$ cat config.mk
export PLATFORM = ihp-sg13g2
export DESIGN_NAME = control
export DESIGN_NICKNAME = d
export VERILOG_FILES = /design/src/rtl/control.sv
export SDC_FILE = /design/constraint.sdc
export NUM_CORES = 1
export LEC_CHECK = 0
export BUFFER_PORTS_ARGS = -buffer_cell sg13g2_buf_2
export CAP_MARGIN = 15
export CELL_PAD_IN_SITES_DETAIL_PLACEMENT = 1
export CELL_PAD_IN_SITES_GLOBAL_PLACEMENT = 1
export CORE_MARGIN = 30
export CORE_UTILIZATION = 50
export CTS_CLUSTER_SIZE = 4
export DETAILED_ROUTE_END_ITERATION = 7
export PLACE_DENSITY = 0.93
export SLEW_MARGIN = 25
export SYNTH_ARGS = -nofsm -noshare
export SYNTH_HDL_FRONTEND = slang
export SYNTH_SLANG_ARGS = --single-unit
$ cat constraint.sdc
create_clock -name clk -period 4.9 [get_ports clk]
set_clock_uncertainty 0.2 [all_clocks]
set_input_delay 1.225 -clock clk [delete_from_list [all_inputs] [get_ports clk]]
set_output_delay 1.225 -clock clk [all_outputs]
set_load 0.01 [all_outputs]
$ cat src/rtl/control.sv
// Key-pattern player: an accepted UART word is latched onto out and held for
// C_MUSIC ms, then cleared; new words retrigger, an all-zero word is note-off.
module control #(
  parameter int C_CLK_FRQ         = 100_000_000,
  parameter int C_MUSIC           = 5,
  parameter int C_UART_DATA_WIDTH = 8
) (
  input  logic                         clk,
  input  logic                         rstb,
  input  logic                         UART_err,
  input  logic                         UART_valid,
  input  logic [C_UART_DATA_WIDTH-1:0] UART_msg,
  output logic [C_UART_DATA_WIDTH-1:0] out
);

  // Clock rates below 1 kHz still get a one-cycle prescaler period.
  localparam int TICKS     = (C_CLK_FRQ / 1000 > 0) ? (C_CLK_FRQ / 1000) : 1;
  localparam int PRE_W     = (TICKS > 1) ? $clog2(TICKS) : 1;
  localparam int MS_N      = (C_MUSIC > 0) ? C_MUSIC : 1;
  localparam int MS_W      = (MS_N > 1) ? $clog2(MS_N) : 1;
  localparam bit ZERO_HOLD = (C_MUSIC <= 0);

  localparam logic [PRE_W-1:0] PRE_LAST = PRE_W'(TICKS - 1);
  localparam logic [MS_W-1:0]  MS_LAST  = MS_W'(MS_N - 1);

  typedef enum logic {
    IDLE = 1'b0,
    PLAY = 1'b1
  } state_t;

  state_t                       state_q, state_d;
  logic [C_UART_DATA_WIDTH-1:0] out_q, out_d;
  logic [PRE_W-1:0]             pre_q, pre_d;
  logic [MS_W-1:0]              ms_q, ms_d;

  logic accept;
  logic note_on;
  logic expire;

  assign accept  = UART_valid & ~UART_err;
  assign note_on = accept & (|UART_msg);
  assign expire  = ZERO_HOLD || ((pre_q == PRE_LAST) && (ms_q == MS_LAST));

  always_ff @(posedge clk or negedge rstb) begin
    if (!rstb) begin
      state_q <= IDLE;
      out_q   <= '0;
      pre_q   <= '0;
      ms_q    <= '0;
    end else begin
      state_q <= state_d;
      out_q   <= out_d;
      pre_q   <= pre_d;
      ms_q    <= ms_d;
    end
  end

  always_comb begin
    state_d = state_q;
    out_d   = out_q;
    pre_d   = pre_q;
    ms_d    = ms_q;
    case (state_q)
      IDLE: begin
        if (note_on) begin
          state_d = PLAY;
          out_d   = UART_msg;
          pre_d   = '0;
          ms_d    = '0;
        end
      end
      PLAY: begin
        // An accepted word wins over a timer expiry in the same cycle.
        if (note_on) begin
          out_d = UART_msg;
          pre_d = '0;
          ms_d  = '0;
        end else if (accept || expire) begin
          state_d = IDLE;
          out_d   = '0;
          pre_d   = '0;
          ms_d    = '0;
        end else if (pre_q == PRE_LAST) begin
          pre_d = '0;
          ms_d  = ms_q + MS_W'(1);
        end else begin
          pre_d = pre_q + PRE_W'(1);
        end
      end
      default: begin
        state_d = IDLE;
        out_d   = '0;
        pre_d   = '0;
        ms_d    = '0;
      end
    endcase
  end

  assign out = out_q;

endmodule

# Word level (Yosys, flattened, before mapping)
# Cells that the tools add are included.
# op_classes
n_div,0
bitwise_logic,4
n_mux,18
reduce_logical,5
eq_ne,5
addsub,2
order_cmp,0
multipliers,0
shift,0
# op_table
cell,n
$mux 17,4
$pmux 17 s2,1
$mux 8,3
$add 17x1->17 const B,1
$eq 17x17->1 const B,1
$pmux 8 s2,1
$mux 3,4
$reduce_or 8->1,1
$pmux 3 s2,1
$ne 4x1->1 const B,1
$reduce_and 2->1,2
$add 3x1->3 const B,1
$eq 3x3->1 const B,1
$mux 1,3
$ne 3x1->1 const B,1
$and 1x1->1,2
$ne 2x2->1 const B,1
$not 1->1,2
$pmux 1 s2,1
$logic_and 1x1->1,1
$logic_or 1x1->1,1
# word_totals
mem_bits_ro,0
regBits,29
ramBits,0
latchBits,0
input_bits,12
n_memories,0
elab_cells,38

# Longest topological paths before layout
# Gate-level depths: netlist of the first run.
# depth
ltp_word,6
depth_mapped,6
ltp_nobuf,5

# Worst setup path before layout of the first run
# No wires, ideal clock.
# synth_timing
path_type,input to register
from,input port UART_err
to,"register out_q[0], in the netlist out[0]"
path_slack_ns,2.560
path_stages,5
arrival_time_ns,2.019
cell_sequence,nand2b_1 > a21oi_1 > nor2_1 > nor3_2 > mux2_1
# synth_via
elab_chain_len,5
elab_cells_between_ends,9
# synth_lines
element,line,rtl
from (decl),10,"input logic UART_err,"
$not 1->1 (*),40,assign accept = UART_valid & ~UART_err;
$and 1x1->1 (*),40,
$and 1x1->1 / $logic_or 1x1->1 (equally long branches),"41, 78",
"$mux 8, or another cell as far along",74,if (note_on) begin
$pmux 8 s2 / $reduce_and 2->1 (equally long branches),-,
to (signal assigned),52,out_q <= out_d;
to (decl),32,"logic [C_UART_DATA_WIDTH-1:0] out_q, out_d;"
# Every way passes the cells marked *; elsewhere a longest branch is shown, timed or not.
# A chain may end at the register's enable or synchronous reset.

# Final worst setup path of the first run
# layout_timing
from,input port UART_err
to,"register out_q[2], in the netlist out[2]"
# The elaborated chain is that of the path after synthesis.

==> results.py, run 1 <==
metrics = {
    "outcome": {
        "status": "finished clean",
    },
    "floorplan": {
        "core_mm2": 0.005806,
        "dieHeight_um": 137.2,
        "dieWidth_um": 137.2,
        "die_area_mm2": 0.01881,
        "n_tap_cell": 0,
        "num_rows": 20,
        "initial_core_util_pct": 51.28,
        "ioPinCount": 20,
    },
    "cts": {
        "cts_resized": 0,
        "cts_buffers": 9,
        "cts.path.max_buffers": 2,
        "htree_levels": 3,
        "clk_latency_ps": 220,
        "cts_sinks": 29,
        "cts_setup_buffers": 0,
        "cts-root-buf": "buf_4",
        "postCtsHoldBufs": 0,
        "clk_pin_slew_ps": 40,
        "cts_tree": "done",
    },
    "final_layout": {
        "final_nets": 236,
        "n_antenna_cell": 0,
        "layout-drive-gt1-share_pct": 14.67,
        "area_growth_pct": 11.88,
        "fillerInstances": 397,
        "fin_cells": 225,
        "fin_area_mm2": 0.003331,
    },
    "worst_setup_path": {
        "worstSetupEndpointType": "flop",
        "cp_cell_sequence": "buf_2, nand2b_1, a21oi_1, nor2_1, nor3_2, buf_1, mux2_1",
        "r2r_cells": 6,
        "cp.depth": 7,
        "critPathTopFamily": "simple AND/OR/NAND/NOR gates",
        "r2r_start": "pre_q[0]",
        "cp_data_required_time_ps": 4800,
        "crit_path_end": "out[2]",
        "crit_slowest_cell": "buf_1",
        "critical_path_arrival_ps": 2470,
        "regToRegSetupSlack_ps": 2780,
        "timing.rr.end": "out[2]",
        "crit_type": "primary input to flop",
        "cp-startpoint": "UART_err",
        "worstSetupStartpointType": "primary input",
        "critPathMaxFanout": 8,
        "cp_num_buf_inv": 2,
        "max_stage_delay_ps": 250,
    },
    "sta": {
        "fin_setup_tns_ps": 0,
        "setup_violations": 0,
        "clock.fmax_mhz": 389.4,
        "min_period_over_period_pct": 52.41,
        "grt_setup_unrepaired": "no",
        "slew-limit-headroom_pct": 84.52,
        "drv_fanout": 0,
        "min_period_ps": 2568,
        "maxSlewViolCount": 0,
        "tightest_slew_ps": 388.2,
        "hold_viol": 0,
    },
    "synthesis": {
        "yosys_register_bits": 29,
        "synth_nets": 201,
        "synth-seq-area-share_pct": 47.72,
        "yosysTopAreaCellShare_pct": 47.72,
        "yosysUniqueCellTypes": 27,
        "syn-mean-instance-area_um2": 15.75,
        "netlist_area_mm2": 0.002977,
        "ys_top_cells_by_area": "dfrbpq_1 (48%), nand2_1 (5.6%), mux2_1 (5.5%), o21ai_1 (4.9%), nand4_1 (4.8%)",
        "yosysWarnings": 1,
        "synth.largest_area_cell": "dfrbpq_1",
        "synthCells": 189,
    },
    "grt": {
        "antenna_found_initial": 0,
        "grt.total_usage_pct": 5.284,
        "grt_max_degree": 9,
        "grt_pass1_vias": 1573,
        "grt_pass1_wl_mm": 11.07,
        "overflow": 0,
    },
    "route": {
        "drt-initial-drc-count": 110,
        "routed_wl_mm": 7.143,
        "routed_via_density": 7.071,
        "wl_per_cell_um": 31.75,
        "drc": 0,
        "detail-route-antenna-nets": 0,
        "dr_wl_metal4_um": 294,
        "wl_metal2_mm": 4.256,
        "vias": 1591,
        "top_layer": "Metal4",
        "wl_metal3_mm": 2.592,
        "firstDrtPassIters": 4,
    },
    "pwr": {
        "powerDensity_mw_per_mm2": 184.8,
        "p_leak_nw": 147.9,
        "switching_share_pct": 21.75,
        "internal_power_uw": 481.4,
        "p_total_uw": 615.5,
        "p_clk_share_pct": 20.6,
        "netSwitchingPower_uw": 133.9,
        "power_frac_seq_pct": 66.0,
        "irDropWorstVdd_v": 0.001620,
        "p_comb_share_pct": 13.4,
    },
    "run": {
        "cap_violations": 0,
    },
    "hold_path": {
        "min_path_type": "flop to flop",
    },
    "place": {
        "placed_area_mm2": 0.003184,
        "port_buffers": 19,
        "dpl.cell_count": 213,
        "hpwl_mm": 5.497,
        "routabilityCongestion": 0.4786,
    },
}
[synth_stat cells, drive strengths merged]
| cell type | number |
|---|---|
| a21o | 2 |
| a21oi | 10 |
| a22oi | 3 |
| and2 | 13 |
| and3 | 3 |
| buf | 6 |
| dfrbpq | 29 |
| inv | 11 |
| mux2 | 9 |
| nand2 | 23 |
| nand2b | 5 |
| nand3 | 14 |
| nand3b | 2 |
| nand4 | 13 |
| nor2 | 12 |
| nor2b | 2 |
| nor3 | 3 |
| nor4 | 5 |
| o21ai | 16 |
| or2 | 1 |
| or3 | 1 |
| or4 | 6 |
[layer usage]
layer	global-route usage [%]	vias up
Metal1	-	767
Metal2	15.41	780
Metal3	6.755	44
Metal4	0	0
Metal5	0	-
[sequential cells by signal (all words and copies together) (netlist names)]
register  cells
pre_q        17
out           8
ms_q          3
state_q       1
[power groups by stage]
| stage | Combinational (mW) | Clock [mW] | Sequential [mW] |
|---|---|---|---|
| 3_3_place_gp | 0.0758 | 0 | 0.404 |
| 5_1_grt | 0.0903 | 0.139 | 0.410 |
| 3_5_place_dp | 0.0817 | 0 | 0.408 |
| 2_1_floorplan | 0.0450 | 0 | 0.402 |
| 6_report | 0.0823 | 0.127 | 0.406 |
| 4_1_cts | 0.0828 | 0.129 | 0.406 |
[logic make-up (layout without fill, tap and decap cells)]
logic type             Yosys count  in the layout  synth area share, %
multiplexers                     9              9                5.485
buffers and inverters           17             53                3.535
AND/OR/NAND/NOR                103            103                33.21
AO/OA/AOI/OAI                   31             31                10.05
flip-flops                      29             29                47.72
[final cells by class]
| type | count | area (um2) | share of cell area [%] |
|---|---|---|---|
| Clock buffer | 9 | 130.6 | 3.922 |
| Multi-Input combinational cell | 143 | 1452 | 43.57 |
| Timing Repair Buffer | 30 | 252.2 | 7.571 |
| Inverter | 11 | 59.88 | 1.797 |
| Clock inverter | 3 | 16.33 | 0.4902 |
| Sequential cell | 29 | 1421 | 42.65 |
[layout by cell type, fill, tap and decap left out]
cell / n
dfrbpq_1: 29
nand2_1: 23
buf_2: 19
o21ai_1: 16
nand3_1: 14
inv_1: 14
and2_1: 13
nand4_1: 13
nor2_1: 12
buf_1: 11
a21oi_1: 9
mux2_1: 9
buf_4: 9
nand2b_1: 5
or4_1: 5
nor4_1: 3
and3_1: 3
a22oi_1: 3
nor4_2: 2
nor2b_1: 2
nor3_1: 2
nand3b_1: 2
a21o_1: 2
a21oi_2: 1
nor3_2: 1
or2_1: 1
or4_2: 1
or3_1: 1
[stage by stage]
step	worst slack, ps	hold slack, ps	util (%)
after detailed placement	2140	111.4	54.84
after global routing	2269	127.6	57.38
after floorplan	2560	83.58	-
after CTS	2360	121.8	57.38
final	2332	118.1	57.38
after global placement	2209	108.1	54.84
[worst min path at each step]
stage	start	to	slack, ps	cells past startpoint
after detailed placement	out[0]	out[0]	110	1
after floorplan	pre_q[16]	pre_q[16]	80	2
final	out[0]	out[0]	120	1
after CTS	out[0]	out[0]	120	1
after global routing	out[0]	out[0]	130	1
after global placement	out[5]	out[5]	110	1
(Power assumes the default switching activity.)
==> inputs of run 2 (changes only) <==
- ABC_AREA: default -> 1
- CORE_UTILIZATION: 50 -> 45
- PLACE_DENSITY: 0.93 -> 0.87
- clock period: 4.9 -> 2.6 ns (I/O delays scaled with it)
==> run 2 against run 1 <==
- die area is 1.6% higher
- synthesized cell count is 0.53% higher
- area after synthesis is 7.5% lower
- sequential share of layout area is 3.3 points higher
- critical path type unchanged
- combinational power is 42% higher
- register-to-register slack worse by 1800 ps
- first-iteration DRC count is 51% lower
- sequential power is 72% higher
- clock power is 87% higher
==> results.py, run 2 <==
metrics = {
    "synthesis": {
        "synth_nets": 202,
        "synth-seq-area-share_pct": 51.58,
        "syn-mean-instance-area_um2": 14.50,
        "synth.most_common_cell": "nand2_1",
        "netlist_area_mm2": 0.002754,
        "synthTopCellsByCount": "nand2_1 (41), dfrbpq_1 (29), inv_1 (27), nor2_1 (20), o21ai_1 (15)",
        "synthCells": 190,
        "yosysWarnings": 1,
        "yosys_register_bits": 29,
        "synth.largest_area_cell": "dfrbpq_1",
        "yosysUniqueCellTypes": 24,
        "ys_top_cells_by_area": "dfrbpq_1 (52%), nand2_1 (11%), inv_1 (5.3%), nor2_1 (5.3%), o21ai_1 (4.9%)",
        "synth_ff_type": "dfrbpq_1",
        "yosysTopAreaCellShare_pct": 51.58,
    },
    "sta": {
        "min_period_ps": 1881,
        "maxSlewViolCount": 0,
        "min_period_over_period_pct": 72.35,
        "hold_viol": 0,
        "fin_setup_tns_ps": 0,
        "grt_setup_unrepaired": "no",
        "slew-limit-headroom_pct": 88.33,
        "clock.fmax_mhz": 531.6,
        "drv_fanout": 0,
        "tightest_slew_ps": 292.7,
        "whs_ps": 99.08,
        "setup_violations": 0,
    },
    "final_layout": {
        "largest_register_ffs": 17,
        "area_growth_pct": 12.32,
        "multi_input_area_mm2": 0.001112,
        "n_antenna_cell": 0,
        "fin_area_mm2": 0.003094,
        "regMostFlops": "pre_q",
        "seqCellArea_mm2": 0.001421,
        "layout_common_cells": "nand2_1 (41), inv_1 (30), dfrbpq_1 (29)",
        "layout-drive-gt1-share_pct": 19.38,
        "final_common_cell": "nand2_1",
        "final_nets": 238,
        "fillerInstances": 435,
    },
    "worst_setup_path": {
        "critPathMaxFanout": 7,
        "cp_data_required_time_ps": 2500,
        "worstSetupEndpointType": "flop",
        "worstSetupStartpointType": "primary input",
        "critical_path_arrival_ps": 1780,
        "crit_type": "primary input to flop",
        "cp-startpoint": "UART_msg[0]",
        "r2r_start": "pre_q[2]",
    },
    "floorplan": {
        "ioPinCount": 20,
        "core_mm2": 0.005879,
        "initial_core_util_pct": 46.85,
        "dieHeight_um": 138.2,
        "n_tap_cell": 0,
        "die_area_mm2": 0.01911,
        "dieWidth_um": 138.2,
        "num_rows": 20,
    },
    "grt": {
        "grt_max_degree": 9,
        "grt_pass1_wl_mm": 8.575,
        "grt.total_usage_pct": 4.069,
        "grt_pass1_vias": 1409,
        "antenna_found_initial": 0,
        "overflow": 0,
    },
    "cts": {
        "cts_resized": 0,
        "cts_tree": "done",
        "clk_latency_ps": 220,
        "cts_sinks": 29,
        "htree_levels": 3,
        "postCtsHoldBufs": 0,
        "cts_setup_buffers": 0,
        "cts.path.max_buffers": 2,
        "cts_buffers": 9,
        "cts-root-buf": "buf_4",
        "clk_pin_slew_ps": 40,
    },
    "route": {
        "vias": 1310,
        "routed_via_density": 5.771,
        "drt-initial-drc-count": 54,
        "detail-route-antenna-nets": 0,
        "drc": 0,
        "wl_metal3_mm": 2.451,
        "wl_per_cell_um": 23.37,
        "dr_wl_metal4_um": 118,
        "firstDrtPassIters": 4,
        "wl_metal2_mm": 2.734,
        "top_layer": "Metal4",
        "routed_wl_mm": 5.304,
    },
    "place": {
        "placed_area_mm2": 0.002947,
        "hpwl_mm": 4.191,
        "port_buffers": 19,
        "routabilityCongestion": 0.5176,
    },
    "pwr": {
        "powerDensity_mw_per_mm2": 341.0,
        "irDropWorstVdd_v": 0.001947,
        "p_leak_nw": 161.6,
    },
    "hold_path": {
        "min_path_type": "flop to flop",
        "hp-start": "out[1]",
    },
    "outcome": {
        "status": "finished clean",
    },
    "run": {
        "cap_violations": 0,
    },
}
[run 2: changes by cell type after synthesis, sizes merged, moves of 6 or more]
cell and delta:
and2 -13, inv +19, mux2 -9, nand2 +22
nand4 -11, nor2 +14, nor3 +7, or4 -6
[run 2: power by group]
part           internal, mW  switching, mW
logic                0.0450         0.0720
clock network         0.130          0.109
registers             0.673         0.0266
total                 0.848          0.207
[run 2: path summary, 6_finish.rpt]
| path | endpoint | slack, ps | depth (start not counted) |
|---|---|---|---|
| setup reg to reg | out[5] | 940 | 8 |
| hold / removal | out[1] | 100 | 2 |
| setup / recovery | pre_q[7] | 720 | 10 |
| hold reg to reg | out[1] | 100 | 2 |
| min in group asynchronous | out[6] | 410 | 1 |
| max in group asynchronous | pre_q[7] | 1260 | 3 |
[run 2: through the flow]
stage	setup WS (ps)	utilization [%]	std cells	power, mW
6_report	719.0	52.62	227	1.055
5_1_grt	599.4	52.62	227	1.100
4_1_cts	724.7	52.62	227	1.067
3_5_place_dp	492.7	50.12	215	0.8231
3_3_place_gp	548.8	50.12	215	0.8157
2_1_floorplan	847.0	-	190	0.7661
[run 2: cells by family (layout without fill, tap and decap cells)]
kind of cell              Yosys count  after routing  share of synthesized area, %
xor gates and xnor gates            2              2                         1.054
AOI/OAI and AO/OA                  20             20                         6.785
buffers and inverters              32             69                         8.037
DFF                                29             29                         51.58
and+or+nand+nor                   107            107                         32.54
[run 2: cell type report]
| cell class | count | share of cell area (%) |
|---|---|---|
| Clock buffer | 9 | 4.223 |
| Clock inverter | 3 | 0.5279 |
| Inverter | 30 | 5.924 |
| Multi-Input combinational cell | 129 | 35.95 |
| Sequential cell | 29 | 45.92 |
| Timing Repair Buffer | 27 | 7.449 |
[run 2: worst max-delay path, stage by stage]
cell and delay [ps]:
buf_2 60, nor2_1 60, nand2_1 50, o21ai_1 250, nand2_2 220, buf_1 200
nand2_2 60, nor2_1 70, xnor2_1 100, nor2_1 50
[run 2: per-layer routing]
layer   vias to the layer above  GRT usage (%)
Metal5                        -              0
Metal4                        0              0
Metal3                       24          6.874
Metal2                      593          9.702
Metal1                      693              -
==> inputs of run 3 (changes only) <==
- clock period: 2.6 -> 1.9 ns (I/O delays scaled with it)
==> run 3 against run 2 <==
- hold slack got worse by 6.6 ps
- critical path type is now flop to flop
- worst setup slack worse by 380 ps
- cell area is the same
- final cell count unchanged
- combinational power is 36% higher
- clock power increased by 36%
- global-route usage is 0.072 points lower
- critical path depth shrank 1
- die area is the same
- register-to-register slack got worse by 600 ps
- sequential cell count stayed put
- largest power group unchanged
==> results.py, run 3 (same netlist as run 2, synthesis figures left out) <==
metrics = {
    "sta": {
        "drv_fanout": 0,
        "hold_viol": 0,
        "maxSlewViolCount": 0,
        "grt_setup_unrepaired": "no",
        "min_period_over_period_pct": 82.28,
        "fin_setup_tns_ps": 0,
        "min_period_ps": 1563,
        "clock.fmax_mhz": 639.7,
        "tightest_slew_ps": 282.9,
        "setup_violations": 0,
        "whs_ps": 92.49,
        "slew-limit-headroom_pct": 88.72,
    },
    "final_layout": {
        "fillerInstances": 432,
        "layout_common_cells": "nand2_1 (41), inv_1 (30), dfrbpq_1 (29)",
        "area_growth_pct": 12.32,
        "fin_cells": 227,
        "final_common_cell": "nand2_1",
        "largest_register_ffs": 17,
        "multi_input_area_mm2": 0.001112,
        "regMostFlops": "pre_q",
        "layout-drive-gt1-share_pct": 19.38,
        "n_antenna_cell": 0,
        "seqCellArea_mm2": 0.001421,
        "final_nets": 238,
    },
    "cts": {
        "clk_latency_ps": 220,
        "cts_tree": "done",
        "cts_setup_buffers": 0,
        "clk_pin_slew_ps": 40,
        "htree_levels": 3,
        "cts_sinks": 29,
        "cts-root-buf": "buf_4",
        "cts.path.max_buffers": 2,
        "postCtsHoldBufs": 0,
        "cts_buffers": 9,
        "cts_resized": 0,
    },
    "floorplan": {
        "num_rows": 20,
        "core_mm2": 0.005879,
        "die_area_mm2": 0.01911,
        "ioPinCount": 20,
        "dieWidth_um": 138.2,
        "dieHeight_um": 138.2,
        "n_tap_cell": 0,
        "initial_core_util_pct": 46.85,
    },
    "grt": {
        "overflow": 0,
        "grt_pass1_wl_mm": 8.424,
        "grt.total_usage_pct": 3.997,
        "antenna_found_initial": 0,
        "grt_pass1_vias": 1350,
        "grt_max_degree": 9,
    },
    "pwr": {
        "p_total_mw": 1.437,
        "internal_power_mw": 1.160,
        "irDropWorstVdd_v": 0.002953,
        "p_clk_share_pct": 22.6,
        "p_leak_nw": 161.6,
        "power_frac_seq_pct": 66.4,
        "powerDensity_mw_per_mm2": 464.5,
        "switching_share_pct": 19.28,
        "p_comb_share_pct": 11.1,
        "netSwitchingPower_uw": 277.0,
    },
    "route": {
        "firstDrtPassIters": 4,
        "detail-route-antenna-nets": 0,
        "routed_via_density": 5.626,
        "routed_wl_mm": 5.226,
        "drc": 0,
        "wl_per_cell_um": 23.02,
        "drt-initial-drc-count": 63,
        "vias": 1277,
    },
    "worst_setup_path": {
        "crit_type": "flop to flop",
        "cp_data_required_time_ps": 1800,
        "critical_path_arrival_ps": 1460,
        "critPathMaxFanout": 8,
        "worstSetupEndpointType": "flop",
        "worstSetupStartpointType": "flop",
    },
    "place": {
        "routabilityCongestion": 0.5231,
        "hpwl_mm": 4.239,
        "port_buffers": 19,
        "dpl.cell_count": 215,
    },
    "run": {
        "cap_violations": 0,
    },
    "outcome": {
        "status": "finished clean",
    },
    "hold_path": {
        "min_path_type": "flop to flop",
    },
}
-- run 3: cell counts in the layout (fill, tap and decap cells not counted) --
No cell type changed its count.
-- run 3: final timing paths --
kind,startpoint,to,slack [ps],cells after the start
min,out[3],out[3],90,2
max,pre_q[9],out[7],340,9
max in group asynchronous,rstb,out[1],910,2
max reg2reg,pre_q[9],out[7],340,9
min reg2reg,out[3],out[3],90,2
min in group asynchronous,rstb,pre_q[4],300,1
-- run 3: per-layer routing --
layer,wire [um],track usage [%],vias to the layer above,part of all wire [%]
Metal1,-,-,694,-
Metal2,2847,9.773,575,54
Metal3,2341,6.565,8,45
Metal4,37,0,0,0.71
Metal5,0,0,-,0
-- run 3: layout make-up --
class | count | share of cell area, %
clock buffer | 9 | 4.223
clock inverter | 3 | 0.5279
inverter | 30 | 5.924
multi-input combinational | 129 | 35.95
sequential | 29 | 45.92
timing repair buffer | 27 | 7.449
-- run 3: stage by stage --
stage	util [%]	cell area, um2	worst slack, ps
detailed placement	50.12	2947	133.0
global route	52.62	3094	167.4
global placement	50.12	2947	190.7
finish	52.62	3094	336.7
floorplan	-	2754	322.0
CTS	52.62	3094	322.1
-- run 3: critical path, cell delays in order (launching register included) --
cell and delay (ps):
dfrbpq_1 210, nand2_1 100, inv_1 80, nand2_1 60, nor2_1 120, nand4_1 180
nand2_1 110, nand2_2 140, buf_1 150, o21ai_1 100
-- run 3: power groups by stage --
stage / logic [mW] / registers (mW) / clock network [mW]
detailed placement: 0.162 / 0.963 / 0
CTS: 0.163 / 0.955 / 0.334
floorplan: 0.0891 / 0.959 / 0
finish: 0.159 / 0.954 / 0.324
global route: 0.180 / 0.959 / 0.360
global placement: 0.154 / 0.960 / 0
